**src/rtl/load_store_unit.sv**
```systemverilog
// RV32I load/store unit: IDLE -> ACCESS -> RESP handshake to a word memory with ack timeout.
// Define MISALIGN_TRAP_EN to turn misaligned H/HU/W accesses into error responses instead of aligning them.
module load_store_unit #(
  parameter int unsigned ACK_TIMEOUT = 255
) (
  input  logic        clk,
  input  logic        rst_n,
  input  logic        req_valid,
  output logic        req_ready,
  input  logic        req_store,
  input  logic [2:0]  req_funct3,
  input  logic [31:0] req_addr,
  input  logic [31:0] req_wdata,
  output logic        mem_req,
  output logic        mem_we,
  output logic [31:0] mem_addr,
  output logic [31:0] mem_wdata,
  output logic [3:0]  mem_wmask,
  input  logic [31:0] mem_rdata,
  input  logic        mem_ack,
  output logic        resp_valid,
  output logic [31:0] resp_rdata,
  output logic        resp_err
);

  typedef enum logic [1:0] {IDLE, ACCESS, RESP} state_t;

  localparam logic [15:0] LAST_CNT = 16'(ACK_TIMEOUT - 1);

  state_t      state, state_d;
  logic [15:0] cnt, cnt_d;
  logic        store_q, store_d;
  logic [2:0]  f3_q, f3_d;
  logic [1:0]  off_q, off_d;

  logic        req_ready_d, mem_req_d, mem_we_d, resp_valid_d, resp_err_d;
  logic [31:0] mem_addr_d, mem_wdata_d, resp_rdata_d;
  logic [3:0]  mem_wmask_d;

  logic        illegal;
  logic [31:0] lane_wdata;
  logic [3:0]  lane_mask;
  logic [7:0]  ld_byte;
  logic [15:0] ld_half;
  logic [31:0] ld_data;

  // Request decode; low address bits beyond the access width are simply ignored
  always_comb begin
    case (req_funct3)
      3'b000, 3'b001, 3'b010: illegal = 1'b0;
      3'b100, 3'b101:         illegal = req_store;
      default:                illegal = 1'b1;
    endcase
`ifdef MISALIGN_TRAP_EN
    if (req_funct3[1:0] == 2'b01 && req_addr[0])        illegal = 1'b1;
    if (req_funct3 == 3'b010 && req_addr[1:0] != 2'b00) illegal = 1'b1;
`endif
  end

  always_comb begin
    lane_wdata = req_wdata;
    lane_mask  = 4'b1111;
    case (req_funct3[1:0])
      2'b00: begin
        lane_wdata = {4{req_wdata[7:0]}};
        lane_mask  = 4'b0001 << req_addr[1:0];
      end
      2'b01: begin
        lane_wdata = {2{req_wdata[15:0]}};
        lane_mask  = req_addr[1] ? 4'b1100 : 4'b0011;
      end
      default: ;
    endcase
  end

  // Load extraction from the acknowledged word using the latched width/offset
  always_comb begin
    ld_byte = 8'(mem_rdata >> {off_q, 3'b000});
    ld_half = off_q[1] ? mem_rdata[31:16] : mem_rdata[15:0];
    case (f3_q)
      3'b000:  ld_data = {{24{ld_byte[7]}}, ld_byte};
      3'b001:  ld_data = {{16{ld_half[15]}}, ld_half};
      3'b100:  ld_data = {24'h0, ld_byte};
      3'b101:  ld_data = {16'h0, ld_half};
      default: ld_data = mem_rdata;
    endcase
  end

  always_comb begin
    state_d      = state;
    cnt_d        = cnt;
    store_d      = store_q;
    f3_d         = f3_q;
    off_d        = off_q;
    req_ready_d  = req_ready;
    mem_req_d    = mem_req;
    mem_we_d     = mem_we;
    mem_addr_d   = mem_addr;
    mem_wdata_d  = mem_wdata;
    mem_wmask_d  = mem_wmask;
    resp_valid_d = 1'b0;
    resp_rdata_d = resp_rdata;
    resp_err_d   = resp_err;
    case (state)
      IDLE: begin
        if (req_valid) begin
          store_d     = req_store;
          f3_d        = req_funct3;
          off_d       = req_addr[1:0];
          cnt_d       = '0;
          req_ready_d = 1'b0;
          if (illegal) begin
            state_d      = RESP;
            resp_valid_d = 1'b1;
            resp_err_d   = 1'b1;
            resp_rdata_d = '0;
          end else begin
            state_d     = ACCESS;
            mem_req_d   = 1'b1;
            mem_we_d    = req_store;
            mem_addr_d  = {req_addr[31:2], 2'b00};
            mem_wdata_d = req_store ? lane_wdata : '0;
            mem_wmask_d = req_store ? lane_mask : 4'b0000;
          end
        end
      end
      ACCESS: begin
        if (mem_ack || cnt == LAST_CNT) begin
          state_d      = RESP;
          mem_req_d    = 1'b0;
          mem_we_d     = 1'b0;
          mem_addr_d   = '0;
          mem_wdata_d  = '0;
          mem_wmask_d  = 4'b0000;
          resp_valid_d = 1'b1;
          // ack wins over a simultaneous timeout
          resp_err_d   = !mem_ack;
          resp_rdata_d = (mem_ack && !store_q) ? ld_data : '0;
        end else begin
          cnt_d = cnt + 16'd1;
        end
      end
      RESP: begin
        state_d      = IDLE;
        cnt_d        = '0;
        req_ready_d  = 1'b1;
        resp_rdata_d = '0;
        resp_err_d   = 1'b0;
      end
      default: begin
        state_d     = IDLE;
        cnt_d       = '0;
        req_ready_d = 1'b1;
        mem_req_d   = 1'b0;
      end
    endcase
  end

  always_ff @(posedge clk) begin
    if (!rst_n) begin
      state      <= IDLE;
      cnt        <= '0;
      store_q    <= 1'b0;
      f3_q       <= '0;
      off_q      <= '0;
      req_ready  <= 1'b1;
      mem_req    <= 1'b0;
      mem_we     <= 1'b0;
      mem_addr   <= '0;
      mem_wdata  <= '0;
      mem_wmask  <= '0;
      resp_valid <= 1'b0;
      resp_rdata <= '0;
      resp_err   <= 1'b0;
    end else begin
      state      <= state_d;
      cnt        <= cnt_d;
      store_q    <= store_d;
      f3_q       <= f3_d;
      off_q      <= off_d;
      req_ready  <= req_ready_d;
      mem_req    <= mem_req_d;
      mem_we     <= mem_we_d;
      mem_addr   <= mem_addr_d;
      mem_wdata  <= mem_wdata_d;
      mem_wmask  <= mem_wmask_d;
      resp_valid <= resp_valid_d;
      resp_rdata <= resp_rdata_d;
      resp_err   <= resp_err_d;
    end
  end

endmodule

```
**config.mk**
```make
export PLATFORM = asap7
export DESIGN_NAME = load_store_unit
export DESIGN_NICKNAME = d
export VERILOG_FILES = /design/src/rtl/load_store_unit.sv
export SDC_FILE = /design/constraint.sdc
export NUM_CORES = 1
export LEC_CHECK = 0
export ABC_AREA = 1
export BUFFER_PORTS_ARGS = -buffer_cell BUFx2_ASAP7_75t_R
export CORE_MARGIN = 1
export CORE_UTILIZATION = 52
export CORNER = TC
export DETAILED_ROUTE_END_ITERATION = 10
export GPL_TIMING_DRIVEN = 1
export PLACE_DENSITY = 0.78
export SLEW_MARGIN = 20
export SYNTH_ARGS = -nofsm -noshare
export SYNTH_HDL_FRONTEND = slang
export SYNTH_SLANG_ARGS = --single-unit
```
**constraint.sdc**
```tcl
# times in ps, capacitances in fF
create_clock -name clk -period 350 [get_ports clk]
set_clock_uncertainty 10 [all_clocks]
set_input_delay 52.5 -clock clk [delete_from_list [all_inputs] [get_ports clk]]
set_output_delay 52.5 -clock clk [all_outputs]
set_load 5 [all_outputs]
```
**asap7_excerpts/config.mk**
```make
# From asap7/config.mk (excerpt)
# The design's config.mk overrides what is set with ?=.
export DONT_USE_CELLS          = *x1p*_ASAP7* *xp*_ASAP7*
export DONT_USE_CELLS          += SDF* ICG*
export IO_PLACER_H             ?= M4
export IO_PLACER_V             ?= M5
export MIN_ROUTING_LAYER       ?= M2
export MIN_CLK_ROUTING_LAYER   ?= M4
export MAX_ROUTING_LAYER       ?= M7
```
**asap7_excerpts/tech.lef**
```lef
# From asap7/lef/asap7_tech_1x_201209.lef (excerpt)
LAYER M1
  TYPE ROUTING ;
  DIRECTION VERTICAL ;
  PITCH 0.036 ;
  WIDTH 0.018 ;
END M1
LAYER M2
  TYPE ROUTING ;
  DIRECTION HORIZONTAL ;
  WIDTH 0.018 ;
  PITCH 0.045 0.036 ;
END M2
LAYER M3
  TYPE ROUTING ;
  DIRECTION VERTICAL ;
  PITCH 0.036 ;
  WIDTH 0.018 ;
END M3
LAYER M4
  TYPE ROUTING ;
  DIRECTION HORIZONTAL ;
  PITCH 0.048 ;
  WIDTH 0.024 ;
END M4
LAYER M5
  TYPE ROUTING ;
  DIRECTION VERTICAL ;
  PITCH 0.048 ;
  WIDTH 0.024 ;
END M5
LAYER M6
  TYPE ROUTING ;
  DIRECTION HORIZONTAL ;
  PITCH 0.064 ;
  WIDTH 0.032 ;
END M6
LAYER M7
  TYPE ROUTING ;
  DIRECTION VERTICAL ;
  PITCH 0.064 ;
  WIDTH 0.032 ;
  TYPE ROUTING ;
  DIRECTION VERTICAL ;
END M7
# From asap7/lef/asap7sc7p5t_28_R_1x_220121a.lef (excerpt)
SITE asap7sc7p5t
  CLASS CORE ;
  SIZE 0.054 BY 0.270 ;
END asap7sc7p5t
```
**asap7_excerpts/setRC.tcl**
```tcl
# From asap7/setRC.tcl (excerpt)
# Resistance in kohm and capacitance in fF, per um of wire. Final timing uses extracted values instead.
set_layer_rc -layer M2 -resistance 4.62311E-02 -capacitance 1.84542E-01
set_layer_rc -layer M3 -resistance 3.63251E-02 -capacitance 1.53955E-01
set_layer_rc -layer M4 -resistance 2.03083E-02 -capacitance 1.89434E-01
set_layer_rc -layer M5 -resistance 1.93005E-02 -capacitance 1.71593E-01
set_layer_rc -layer M6 -resistance 1.18619E-02 -capacitance 1.76146E-01
set_layer_rc -layer M7 -resistance 1.25311E-02 -capacitance 1.47030E-01
set_wire_rc -signal -resistance 3.23151E-02 -capacitance 1.73323E-01
set_wire_rc -clock -resistance 5.13971E-02 -capacitance 1.44549E-01
```
**asap7_excerpts/cells.lib**
```liberty
/* Excerpt of the cell library that the flow read, with its values unchanged. It holds, for a
   selection of cell families, the type with the most total area after synthesis of the first run.
   It also covers part of the worst setup path after layout of the first run. Delay tables are given
   for some arcs of that path, cut to the rows and columns near its slews and loads. Units and
   nominal conditions, the same in each file, are given once. Other cells, attributes and tables are
   omitted. */
/* asap7/lib/NLDM/asap7sc7p5t_AO_RVT_TT_nldm_211120.lib.gz */
library (asap7sc7p5t_AO_RVT_TT_nldm_211120) {
  delay_model : table_lookup;
  capacitive_load_unit (1,ff);
  leakage_power_unit : "1pW";
  time_unit : "1ps";
  voltage_unit : "1V";
  input_threshold_pct_fall : 50;
  input_threshold_pct_rise : 50;
  nom_temperature : 25;
  nom_voltage : 0.7;
  output_threshold_pct_fall : 50;
  output_threshold_pct_rise : 50;
  slew_lower_threshold_pct_fall : 10;
  slew_lower_threshold_pct_rise : 10;
  slew_upper_threshold_pct_fall : 90;
  slew_upper_threshold_pct_rise : 90;
  operating_conditions (PVT_0P7V_25C) {
    process : 1;
    temperature : 25;
    voltage : 0.7;
  }
  lu_table_template (delay_template_7x7_x1) {
    variable_1 : input_net_transition;
    variable_2 : total_output_net_capacitance;
  }
  cell (AOI21x1_ASAP7_75t_R) {
    area : 0.11664;
    leakage_power () {
      value : 126.959;
    }
    pin (Y) {
      direction : output;
      function : "(!A1 * !B) + (!A2 * !B)";
      timing () {
        related_pin : "A2";
        timing_sense : negative_unate;
        timing_type : combinational;
        cell_rise (delay_template_7x7_x1) {
          index_1 ("20, 40");
          index_2 ("0.72, 1.44");
          values ( \
            "14.1163, 17.1697", \
            "17.6764, 21.3561" \
          );
        }
      }
    }
    pin (A1) {
      direction : input;
      capacitance : 1.11252;
      rise_capacitance : 1.09883;
      fall_capacitance : 1.11252;
    }
    pin (A2) {
      direction : input;
      capacitance : 0.963289;
      rise_capacitance : 0.963289;
      fall_capacitance : 0.962465;
    }
    pin (B) {
      direction : input;
      capacitance : 1.13437;
      rise_capacitance : 1.13437;
      fall_capacitance : 1.1324;
    }
  }
}
/* asap7/lib/NLDM/asap7sc7p5t_INVBUF_RVT_TT_nldm_220122.lib.gz */
library (asap7sc7p5t_INVBUF_RVT_TT_nldm_211120) {
  lu_table_template (delay_template_7x7_x1) {
    variable_1 : input_net_transition;
    variable_2 : total_output_net_capacitance;
  }
  cell (BUFx6f_ASAP7_75t_R) {
    area : 0.1458;
    pin (Y) {
      direction : output;
      function : "A";
      timing () {
        related_pin : "A";
        timing_sense : positive_unate;
        timing_type : combinational;
        cell_rise (delay_template_7x7_x1) {
          index_1 ("10, 20, 40");
          index_2 ("23.04, 46.08, 92.16");
          values ( \
            "31.0416, 46.5694, 77.4367", \
            "34.3126, 49.7557, 80.5637", \
            "39.4574, 54.9336, 85.8037" \
          );
        }
      }
    }
    pin (A) {
      direction : input;
      capacitance : 1.20287;
      rise_capacitance : 1.20169;
      fall_capacitance : 1.20287;
    }
  }
}
/* asap7/lib/NLDM/asap7sc7p5t_OA_RVT_TT_nldm_211120.lib.gz */
library (asap7sc7p5t_OA_RVT_TT_nldm_211120) {
  lu_table_template (delay_template_7x7_x1) {
    variable_1 : input_net_transition;
    variable_2 : total_output_net_capacitance;
  }
  cell (OAI21x1_ASAP7_75t_R) {
    area : 0.11664;
    leakage_power () {
      value : 140.085;
    }
    pin (Y) {
      direction : output;
      function : "(!A1 * !A2) + (!B)";
      timing () {
        related_pin : "A2";
        timing_sense : negative_unate;
        timing_type : combinational;
        cell_fall (delay_template_7x7_x1) {
          index_1 ("5, 10, 20, 40, 80, 160");
          index_2 ("0.72, 1.44, 2.88, 5.76, 11.52, 23.04");
          values ( \
            "7.93771, 10.0274, 14.1564, 22.3488, 38.6922, 71.3622", \
            "9.15038, 11.2579, 15.4091, 23.6117, 39.9646, 72.624", \
            "11.1191, 13.4981, 17.8524, 26.0543, 42.4635, 75.1129", \
            "14.0621, 16.9359, 21.9755, 30.9006, 47.2554, 79.7916", \
            "17.9028, 21.7487, 28.0838, 38.6772, 56.7831, 89.4328", \
            "22.6691, 27.8013, 36.4449, 50.1675, 72.1214, 108.749" \
          );
        }
      }
    }
    pin (A1) {
      direction : input;
      capacitance : 1.1124;
      rise_capacitance : 1.1124;
      fall_capacitance : 1.09705;
    }
    pin (A2) {
      direction : input;
      capacitance : 0.952497;
      rise_capacitance : 0.952497;
      fall_capacitance : 0.952422;
    }
    pin (B) {
      direction : input;
      capacitance : 1.25069;
      rise_capacitance : 1.24855;
      fall_capacitance : 1.25069;
    }
  }
}
/* asap7/lib/NLDM/asap7sc7p5t_SEQ_RVT_TT_nldm_220123.lib */
library (asap7sc7p5t_SEQ_RVT_TT_nldm_220123) {
  lu_table_template (delay_template_7x7) {
    variable_1 : input_net_transition;
    variable_2 : total_output_net_capacitance;
  }
  cell (DFFHQNx1_ASAP7_75t_R) {
    area : 0.2916;
    leakage_power () {
      value : 229.737;
    }
    pin (QN) {
      direction : output;
      function : "IQN";
      timing () {
        related_pin : "CLK";
        timing_sense : non_unate;
        timing_type : rising_edge;
        cell_rise (delay_template_7x7) {
          index_1 ("10, 20, 40");
          index_2 ("2.88, 5.76");
          values ( \
            "61.4278, 74.7336", \
            "64.6866, 77.9935", \
            "70.0953, 83.3979" \
          );
        }
      }
    }
    pin (CLK) {
      direction : input;
      capacitance : 0.474736;
      rise_capacitance : 0.474467;
      fall_capacitance : 0.474736;
    }
    pin (D) {
      direction : input;
      capacitance : 0.558822;
      rise_capacitance : 0.558822;
      fall_capacitance : 0.555706;
    }
    ff (IQN,IQNN) {
      clocked_on : "CLK";
      next_state : "!D";
    }
  }
}
/* asap7/lib/NLDM/asap7sc7p5t_SIMPLE_RVT_TT_nldm_211120.lib.gz */
library (asap7sc7p5t_SIMPLE_RVT_TT_nldm_211120) {
  lu_table_template (delay_template_7x7_x1) {
    variable_1 : input_net_transition;
    variable_2 : total_output_net_capacitance;
  }
  cell (NAND2x2_ASAP7_75t_R) {
    area : 0.1458;
    pin (Y) {
      direction : output;
      function : "(!A) + (!B)";
      timing () {
        related_pin : "B";
        timing_sense : negative_unate;
        timing_type : combinational;
        cell_rise (delay_template_7x7_x1) {
          index_1 ("20, 40, 80");
          index_2 ("1.44, 2.88, 5.76");
          values ( \
            "13.4508, 16.9193, 22.8014", \
            "17.9853, 22.6464, 30.0821", \
            "24.4276, 30.8978, 40.9095" \
          );
        }
      }
    }
    pin (A) {
      direction : input;
      capacitance : 1.92205;
      rise_capacitance : 1.92205;
      fall_capacitance : 1.84754;
    }
    pin (B) {
      direction : input;
      capacitance : 2.03952;
      rise_capacitance : 2.03814;
      fall_capacitance : 2.03952;
    }
  }
  cell (NOR2x2_ASAP7_75t_R) {
    area : 0.1458;
    pin (Y) {
      direction : output;
      function : "(!A * !B)";
      timing () {
        related_pin : "B";
        timing_sense : negative_unate;
        timing_type : combinational;
        cell_fall (delay_template_7x7_x1) {
          index_1 ("40, 80, 160");
          index_2 ("2.88, 5.76");
          values ( \
            "19.7415, 26.3428", \
            "26.1443, 35.2838", \
            "35.0518, 47.4939" \
          );
        }
      }
    }
    pin (A) {
      direction : input;
      capacitance : 1.93079;
      rise_capacitance : 1.86264;
      fall_capacitance : 1.93079;
    }
    pin (B) {
      direction : input;
      capacitance : 2.05083;
      rise_capacitance : 2.05083;
      fall_capacitance : 2.04352;
    }
  }
  cell (OR2x2_ASAP7_75t_R) {
    area : 0.08748;
    pin (Y) {
      direction : output;
      function : "(A) + (B)";
      timing () {
        related_pin : "A";
        timing_sense : positive_unate;
        timing_type : combinational;
        cell_rise (delay_template_7x7_x1) {
          index_1 ("20, 40, 80");
          index_2 ("1.44, 2.88");
          values ( \
            "23.8738, 27.2537", \
            "29.8404, 33.2585", \
            "38.0545, 41.5903" \
          );
        }
      }
    }
    pin (A) {
      direction : input;
      capacitance : 0.506717;
      rise_capacitance : 0.495458;
      fall_capacitance : 0.506717;
    }
    pin (B) {
      direction : input;
      capacitance : 0.520764;
      rise_capacitance : 0.520764;
      fall_capacitance : 0.519559;
    }
  }
}
```
The excerpt's cells in the synthesized netlist of the first run
{"cell": "DFFHQNx1", "count": 127, "total_area_um2": 37.033}
{"cell": "OAI21x1", "count": 163, "total_area_um2": 19.012}
{"cell": "AOI21x1", "count": 134, "total_area_um2": 15.630}
{"cell": "NAND2x2", "count": 3, "total_area_um2": 0.437}
{"cell": "NOR2x2", "count": 3, "total_area_um2": 0.437}
{"cell": "BUFx6f", "count": 2, "total_area_um2": 0.292}
{"cell": "OR2x2", "count": 3, "total_area_um2": 0.262}
{"cell": "other types (24)", "count": 513, "total_area_um2": 41.028}
{"cell": "all cells", "count": 948, "total_area_um2": 114.132}

Cell delays on the worst setup path of the routed design of the first run
Loads are pin plus wire capacitance. Wire resistance can move a delay away from a plain table lookup.
{"block": "layout_launch", "path_kind": "register to register", "launch_clock_arrival_ps": 84.8}
{"cell": "DFFHQNx1", "pins": "CLK to QN", "edge_in_out": "rise to rise", "wire_delay_in_ps": 0.0, "input_transition_ps": 14.9, "output_load_fF": 4.85, "cell_delay_ps": 71.9}
{"cell": "NOR2x2", "pins": "B to Y", "edge_in_out": "rise to fall", "wire_delay_in_ps": 0.5, "input_transition_ps": 55.5, "output_load_fF": 3.99, "cell_delay_ps": 25.0}
{"cell": "NAND2x2", "pins": "A to Y", "edge_in_out": "fall to rise", "wire_delay_in_ps": 0.4, "input_transition_ps": 27.7, "output_load_fF": 4.48, "cell_delay_ps": 24.6}
{"cell": "OR2x2", "pins": "A to Y", "edge_in_out": "rise to rise", "wire_delay_in_ps": 0.3, "input_transition_ps": 29.7, "output_load_fF": 2.01, "cell_delay_ps": 28.1}
{"cell": "OAI21x1", "pins": "A2 to Y", "edge_in_out": "rise to fall", "wire_delay_in_ps": 0.1, "input_transition_ps": 13.9, "output_load_fF": 6.08, "cell_delay_ps": 25.2}
{"cell": "NAND2x2", "pins": "B to Y", "edge_in_out": "fall to rise", "wire_delay_in_ps": 0.7, "input_transition_ps": 46.8, "output_load_fF": 3.62, "cell_delay_ps": 26.0}
{"cell": "BUFx6f", "pins": "A to Y", "edge_in_out": "rise to rise", "wire_delay_in_ps": 0.2, "input_transition_ps": 29.0, "output_load_fF": 43.07, "cell_delay_ps": 39.8}
{"cell": "OAI21x1", "pins": "A2 to Y", "edge_in_out": "rise to fall", "wire_delay_in_ps": 19.8, "input_transition_ps": 95.9, "output_load_fF": 1.14, "cell_delay_ps": 21.2}
{"cell": "AOI21x1", "pins": "A2 to Y", "edge_in_out": "fall to rise", "wire_delay_in_ps": 0.1, "input_transition_ps": 32.3, "output_load_fF": 0.78, "cell_delay_ps": 16.6}
{"block": "layout_path_end", "arrival_ps": 385.3, "t_required_ps": 408.3, "slack_ps": 23.0}

==> impl_metrics.json, run 1 <==
{
  "postSynth.asyncResetShare_pct": 0,
  "clk_latency_ps": 85,
  "worst-slew-pin-transition_ps": 203,
  "rsz0062_at_grt": "no",
  "gr-total-overflow": 0,
  "cts_tree": "done",
  "whs_ps": 2.83,
  "critPathLaunchType": "flip-flop",
  "worstPathArrival_ps": 385,
  "wire_per_inst_um": 1.85,
  "routed_wl_um": 2510,
  "grtUsageTotal_pct": 10.8,
  "ys_seq_elements": 127,
  "yosysSeqAreaShare_pct": 32.4,
  "fin_crit_sh_pct": 93.4,
  "path_clk_slew_ps": 15,
  "tns_ps": 0,
  "required_ps": 408,
  "drc": 0,
  "area_growth_pct": 25.6,
  "cts_sinks": 127,
  "power_mw": 1.29,
  "grt_pass1_wl_um": 4010,
  "coreArea_um2": 215,
  "max_freq_ghz": 3.06,
  "chipWidth_um": 16.8,
  "dieArea_um2": 283,
  "num_antenna_cells": 0,
  "synth_commonest_cells": "OAI21x1, INVx1, AOI21x1",
  "ioPinCount": 209,
  "final_hold_viol_count": 0,
  "initial_utilization_pct": 53.1,
  "hp-class": "in2reg",
  "synth_top_area_cell": "DFFHQNx1",
  "layout.nets": 1339,
  "cts_buffers": 17,
  "crit_fanout": 38,
  "vias_per_cell": 6.60,
  "power.density_nw_per_um2": 9030,
  "grt_pass1_vias": 8589,
  "finalCriticalPeriod_ps": 327,
  "portBuffers": 206,
  "routed-via-count": 8956,
  "drv_slew": 0,
  "ys.flop_type": "DFFHQNx1",
  "rows": 54,
  "die_y_um": 16.8,
  "synth_area_leaders": "DFFHQNx1, OAI21x1, AOI21x1",
  "grt_max_degree": 69,
  "first_pass_iters": 4,
  "critPathKind": "reg2reg",
  "static-leakage-power_nw": 129,
  "synth_area_per_cell_um2": 0.120,
  "synth.distinct_cells": 31,
  "cp-end-kind": "flip-flop",
  "place_hpwl_um": 1830,
  "yosys_warnings": 1,
  "status": "complete, no violations",
  "netlist_area_um2": 114,
  "htreeDepth": 4,
  "synth.top_cell.area_share_pct": 32.4,
  "fin_ws_ps": 23.0,
  "cts_root_buffer": "BUFx4",
  "ant_nets": 0,
  "drtIter0Drc": 105,
  "clock_path_buffers": 2,
  "place_ws_ps": 30.4,
  "max-cap-violations": 0,
  "drive_above_1_share_pct": 35.1,
  "setup_viol_count_final": 0,
  "irDropWorstVdd_v": 0.00403,
  "synth_cells": 948,
  "place.gp.congestion": 0.562,
  "relSlewSlack_pct": 36.5,
  "yosysMostFrequentCell": "OAI21x1"
}
critical path, cell delays in order, from the launching register on:
cell and delay, ps:
DFFHQNx1 72, NOR2x2 25, NAND2x2 25, OR2x2 28
OAI21x1 25, NAND2x2 26, BUFx6f 40, OAI21x1 21
AOI21x1 17
timing repair:
| action | CTS | global route |
|---|---|---|
| gates resized for setup | 0 | 0 |
| endpoints found under the hold margin | 46 | 20 |
| setup buffers | 0 | 0 |
| hold buffers | 71 | 22 |
metrics by stage:
stage,std cells,cell area [µm²],util (%)
floorplan,949,114,-
global placement,1231,130,60.6
detailed placement,1231,130,60.6
CTS,1334,142,66.0
global route,1356,143,66.7
finish,1356,143,66.7
worst paths after layout:
check | to | cells past startpoint | start | slack, ps
setup reg to reg | mem_addr[12] | 8 | cnt[6] | 23
setup / recovery | mem_addr[12] | 8 | cnt[6] | 23
hold reg to reg | resp_rdata[9] | 3 | resp_rdata[9] | 52
hold / removal | mem_wdata[7] | 4 | req_wdata[7] | 3
area by class of cell:
class / instances / area [µm²]
fillers: 1147 / 71.6
multi-input cells: 599 / 64.3
flip-flops and latches: 127 / 37.0
repair buffers: 332 / 25.4
inverters: 156 / 6.98
clock buffers: 22 / 4.96
well taps: 108 / 3.15
clock inverters: 10 / 1.43
tie cells: 2 / 0.0875
cells by family after synthesis:
family	count (synthesis)	synth area share, %
and+or+nand+nor	224	18.3
other	1	0.0383
xor gates and xnor gates	5	0.703
AOI/OAI and AO/OA	370	37.4
buffers and inverters	221	11.1
DFF	127	32.4
cells in the final DEF (no fill, tap or decap), types with 6 or more instances in the layout:
cell      synthesis  final
NAND3x1           6      6
AOI211x1          7      7
DFFHQNx1        127    127
AND2x2           39     39
BUFx6f            2     12
INVx2             7      6
AO21x1           37     37
BUFx2            37    300
AOI21x1         134    134
NOR2x1           47     47
OA21x2           10     10
AND3x1           14     14
BUFx10            0     17
NAND2x1         102    102
INVx1           149    148
BUFx3            18     21
OAI21x1         163    163
AO22x1           11     11
report_power, final:
part	total (mW)	switching, mW	internal [mW]
combinational	0.308	0.201	0.106
sequential	0.464	0.00667	0.458
clock	0.522	0.205	0.317
total	1.29	0.414	0.880
per-layer routing:
layer | GRT usage (%) | vias to the layer above | wire length (µm)
M1 | - | 3633 | -
M2 | 23.1 | 4691 | 888
M3 | 21.9 | 498 | 1240
M4 | 3.95 | 134 | 251
M5 | 3.76 | 0 | 130
M6 | 0 | 0 | 0
M7 | 0 | - | 0
registers in the layout (all words and copies together) (netlist names):
name        cells
cnt            16
f3_q            3
mem_addr       30
mem_req         1
mem_wdata      32
mem_we          1
mem_wmask       4
off_q           2
req_ready       1
resp_err        1
resp_rdata     32
resp_valid      1
state           2
store_q         1
Note: power is estimated with default switching activity, not from simulation.
==> inputs of run 2 (changes only) <==
Settings changed: CTS_BUF_LIST set to BUFx2_ASAP7_75t_R.
==> impl_metrics.json, run 2 (synthesized netlist as in run 1, its figures left out) <==
{
  "hp-class": "in2reg",
  "initial_utilization_pct": 53.1,
  "cts_tree": "done",
  "fin_area_um2": 143,
  "status": "complete, no violations",
  "critPathLaunchType": "flip-flop",
  "p_int_mw": 0.639,
  "reg2reg_to": "mem_addr[27]",
  "largest_registers": "mem_wdata (32), resp_rdata (32), mem_addr (30)",
  "rows": 54,
  "regToRegStartpoint": "cnt[0]",
  "hold_depth": 4,
  "critical_path.max_stage_delay_ps": 74,
  "grt_pass1_vias": 8964,
  "grtUsageTotal_pct": 11.1,
  "cts_buffers": 17,
  "power.net_switching_mw": 0.400,
  "fin_ws_ps": 17.5,
  "grt_max_degree": 69,
  "worstPathCellList": "INVx2 > NOR2x1 > NAND2x1 > OR2x2 > OAI21x1 > NAND2x2 > BUFx6f > OAI21x1 > AOI21x1",
  "critPathSlowestCell": "DFFHQNx1",
  "chipWidth_um": 16.8,
  "worstPathArrival_ps": 390,
  "drc": 0,
  "routed_wl_um": 2550,
  "fin_crit_sh_pct": 95.0,
  "mostFrequentLayoutCell": "BUFx2",
  "drtIter0Drc": 129,
  "cts_root_buffer": "BUFx2",
  "relSlewSlack_pct": 38.5,
  "hold_buffers": 135,
  "path_clk_slew_ps": 40,
  "area_growth_pct": 25.6,
  "max-cap-violations": 0,
  "static-leakage-power_nw": 126,
  "ioPinCount": 209,
  "most-common-layout-cells": "BUFx2, OAI21x1, INVx1",
  "cpMostUsedCell": "OAI21x1",
  "cp-end-kind": "flip-flop",
  "drive_above_1_share_pct": 37.4,
  "power.density_nw_per_um2": 7250,
  "required_ps": 408,
  "clock_path_buffers": 2,
  "stdcell_count": 1401,
  "ant_nets": 0,
  "rsz0062_at_grt": "no",
  "postLayoutCoreUtil_pct": 66.7,
  "clk_latency_ps": 83,
  "ff2ff_path_depth": 9,
  "coreArea_um2": 215,
  "place_ws_ps": 30.4,
  "routed-via-count": 9175,
  "layout.nets": 1384,
  "tns_ps": 0,
  "switching_share_pct": 38.5,
  "post-place-cells": 1231,
  "cts_resized": 0,
  "seq_power_share_pct": 44.1,
  "setup_viol_count_final": 0,
  "portBuffers": 206,
  "reg2reg_slack_ps": 17,
  "num_antenna_cells": 0,
  "gr-total-overflow": 0,
  "whs_ps": 6.80,
  "cts_sinks": 127,
  "worst-slew-pin-transition_ps": 197,
  "die_y_um": 16.8,
  "irDropWorstVdd_v": 0.00258,
  "drv_slew": 0,
  "max_freq_ghz": 3.01,
  "htreeDepth": 4,
  "wire_per_inst_um": 1.82,
  "dieArea_um2": 283,
  "worstHoldStart": "req_wdata[25]",
  "place.gp.congestion": 0.562,
  "grt_pass1_wl_um": 4140,
  "pwr-share-comb_pct": 30.5,
  "critPathKind": "reg2reg",
  "vias_per_cell": 6.55,
  "place_hpwl_um": 1830,
  "first_pass_iters": 4,
  "hold_path_end": "mem_wdata[25]",
  "final_hold_viol_count": 0,
  "pwr-share-clk_pct": 25.4,
  "finalCriticalPeriod_ps": 333,
  "post-cts-setup-buffer-count": 0,
  "crit_fanout": 38,
  "power_mw": 1.04,
  "place_area_um2": 130
}
-- run 2: final cells by class --
| cell class | count | area [µm²] |
|---|---|---|
| multi-input combinational | 599 | 64.3 |
| timing repair buffer | 377 | 28.7 |
| tap | 108 | 3.15 |
| inverter | 156 | 6.98 |
| clock inverter | 14 | 1.75 |
| fill | 1128 | 71.6 |
| sequential | 127 | 37.0 |
| clock buffer | 18 | 1.31 |
| tie | 2 | 0.0875 |
-- run 2: power by group through the flow --
stage | Clock (mW) | Sequential [mW] | Combinational [mW]
floorplan | 0 | 0.478 | 0.237
finish | 0.264 | 0.459 | 0.318
detailed placement | 0 | 0.479 | 0.290
CTS | 0.267 | 0.459 | 0.317
global route | 0.281 | 0.459 | 0.332
global placement | 0 | 0.478 | 0.288
-- run 2: worst max-delay path: cells and delay by family, from the launching register on --
family	cells	cell delay, ps
AOI/OAI and AO/OA	3	64
buffers and inverters	2	63
DFF	1	74
and+or+nand+nor	4	84
-- run 2: worst max-delay path by stage --
stage	start	end	slack (ps)	cells after the start
2_1_floorplan	cnt[6]	mem_wdata[0]	55	9
3_3_place_gp	cnt[6]	mem_addr[6]	36	8
3_5_place_dp	cnt[6]	mem_addr[27]	30	8
4_1_cts	cnt[0]	mem_addr[27]	24	9
5_1_grt	cnt[0]	mem_addr[27]	5	9
6_report	cnt[0]	mem_addr[27]	17	9
-- run 2: routing by layer --
metal | vias to the layer above | global-route usage, % | wire (µm)
M1 | 3723 | - | -
M2 | 4803 | 23.8 | 902
M3 | 507 | 22.9 | 1260
M4 | 142 | 3.28 | 243
M5 | 0 | 4.32 | 142
M6 | 0 | 0 | 0
M7 | - | 0 | 0
==> inputs of run 3 (changes only) <==
Settings changed: BUFFER_PORTS_ARGS -buffer_cell BUFx2_ASAP7_75t_R to not set, DONT_BUFFER_PORTS set to 1, PLACE_DENSITY 0.78 to 0.7.
==> impl_metrics.json, run 3 (synthesized netlist as in run 1, its figures left out) <==
{
  "portBuffers": 0,
  "first_pass_iters": 4,
  "wire_per_inst_um": 1.96,
  "grt_pass1_vias": 8182,
  "drive_above_1_share_pct": 34.6,
  "area_growth_pct": 22.0,
  "drtIter0Drc": 100,
  "grt_max_degree": 69,
  "n_fill_cell": 1097,
  "switching_share_pct": 38.6,
  "status": "complete, no violations",
  "routed_wl_um": 2640,
  "cts_sinks": 127,
  "cp-end-kind": "flip-flop",
  "grt_pass1_wl_um": 4010,
  "fin_area_um2": 139,
  "finalCriticalPeriod_ps": 345,
  "regToRegStartpoint": "cnt[11]",
  "clk_latency_ps": 86,
  "place.gp.congestion": 0.566,
  "seq_power_share_pct": 44.2,
  "gr-total-overflow": 0,
  "chipWidth_um": 16.8,
  "wl_m3_um": 1330,
  "crit_start": "cnt[11]",
  "clock_path_buffers": 2,
  "ff2ff_path_depth": 9,
  "reg2reg_slack_ps": 5,
  "crit_fanout": 35,
  "postLayoutCoreUtil_pct": 64.8,
  "fin_crit_sh_pct": 98.4,
  "drv_slew": 0,
  "setup_viol_count_final": 0,
  "vias_per_cell": 6.78,
  "die_y_um": 16.8,
  "static-leakage-power_nw": 122,
  "dr_wl_m4_um": 296,
  "path_clk_slew_ps": 42,
  "power.net_switching_mw": 0.400,
  "critPathKind": "reg2reg",
  "required_ps": 411,
  "power_mw": 1.04,
  "max_freq_ghz": 2.90,
  "htreeDepth": 4,
  "grtUsageTotal_pct": 10.9,
  "stdcell_count": 1344,
  "critPathLaunchType": "flip-flop",
  "irDropWorstVdd_v": 0.00309,
  "drc": 0,
  "cts_buffers": 17,
  "initial_utilization_pct": 53.1,
  "tns_ps": 0,
  "most-common-layout-cells": "BUFx2, OAI21x1, INVx1",
  "pwr-share-comb_pct": 30.4,
  "p_int_mw": 0.637,
  "cts_root_buffer": "BUFx2",
  "hp-class": "in2reg",
  "drt-m2-wl_um": 889,
  "reg2reg_to": "resp_rdata[7]",
  "largest_registers": "mem_wdata (32), resp_rdata (32), mem_addr (30)",
  "max-cap-violations": 0,
  "ioPinCount": 209,
  "worstPathArrival_ps": 406,
  "pwr-share-clk_pct": 25.4,
  "dieArea_um2": 283,
  "mostFrequentLayoutCell": "BUFx2",
  "relSlewSlack_pct": 42.0,
  "layout.nets": 1327,
  "place_hpwl_um": 1740,
  "ant_nets": 0,
  "rows": 54,
  "power.density_nw_per_um2": 7450,
  "place_area_um2": 115,
  "coreArea_um2": 215,
  "routed-via-count": 9112,
  "final_hold_viol_count": 0,
  "worst-slew-pin-transition_ps": 186,
  "cts_tree": "done",
  "post-place-cells": 1022,
  "cp-endpoint": "resp_rdata[7]",
  "num_antenna_cells": 0
}
## run 3: cell count changes in the layout (fill, tap and decap cells not counted), sizes merged
cell	previous run	this run
BUF	395	338
## run 3: worst min-delay path by stage
| stage | from | endpoint | slack [ps] | cells past startpoint |
|---|---|---|---|---|
| floorplan | f3_q[0] | f3_q[0] | 51 | 1 |
| global placement | req_addr[19] | mem_addr[19] | 53 | 2 |
| detailed placement | req_addr[22] | mem_addr[22] | 53 | 2 |
| CTS | mem_rdata[0] | resp_rdata[0] | -24 | 3 |
| global route | req_wdata[6] | mem_wdata[6] | 0.05 | 5 |
| finish | req_funct3[0] | f3_q[0] | 6 | 3 |
## run 3: power by group through the flow
stage	Combinational [mW]	Sequential, mW	Clock, mW
2_1_floorplan	0.237	0.478	0
3_3_place_gp	0.249	0.478	0
3_5_place_dp	0.250	0.479	0
4_1_cts	0.297	0.459	0.268
5_1_grt	0.328	0.459	0.282
6_report	0.315	0.459	0.264
## run 3: worst max-delay path, stage by stage, from the launching register on
cell and delay (ps):
DFFHQNx1 73, INVx1 33, NOR3x1 25, NAND2x1 22, OAI21x1 28, NAND2x2 17
BUFx8 36, OAI21x1 21, AOI21x1 14, BUFx2 24
## run 3: timing repair
| item | in CTS | in global routing |
|---|---|---|
| endpoints found under the hold margin | 114 | 67 |
| gates resized for setup | 0 | 4 |
| hold buffers | 213 | 76 |
| endpoints found under the setup margin | 0 | 3 |
| setup buffers | 0 | 1 |
## run 3: area by class of cell
type	instances	area, µm²	area share, %
multi-input combinational	599	64.4	46.3
sequential	127	37.1	26.6
timing repair buffer	320	24.5	17.6
inverter	156	6.98	5.02
tap	108	3.15	2.26
clock inverter	14	1.75	1.26
clock buffer	18	1.31	0.943
tie	2	0.0875	0.0628
## run 3: through the flow
stage,hold WS (ps),worst slack (ps)
2_1_floorplan,51.0,54.7
3_3_place_gp,52.9,41.9
3_5_place_dp,53.3,40.0
4_1_cts,-24.1,7.54
5_1_grt,0.0493,-2.86
6_report,5.94,5.49
## run 3: layer usage
metal | share of wire [%] | vias to the layer above | GRT usage, %
M5 | 4.7 | 2 | 3.41
M2 | 34 | 4757 | 22.9
M1 | - | 3609 | -
M3 | 50 | 587 | 22.3
M6 | 0 | 0 | 0
M4 | 11 | 157 | 4.66
M7 | 0 | - | 0
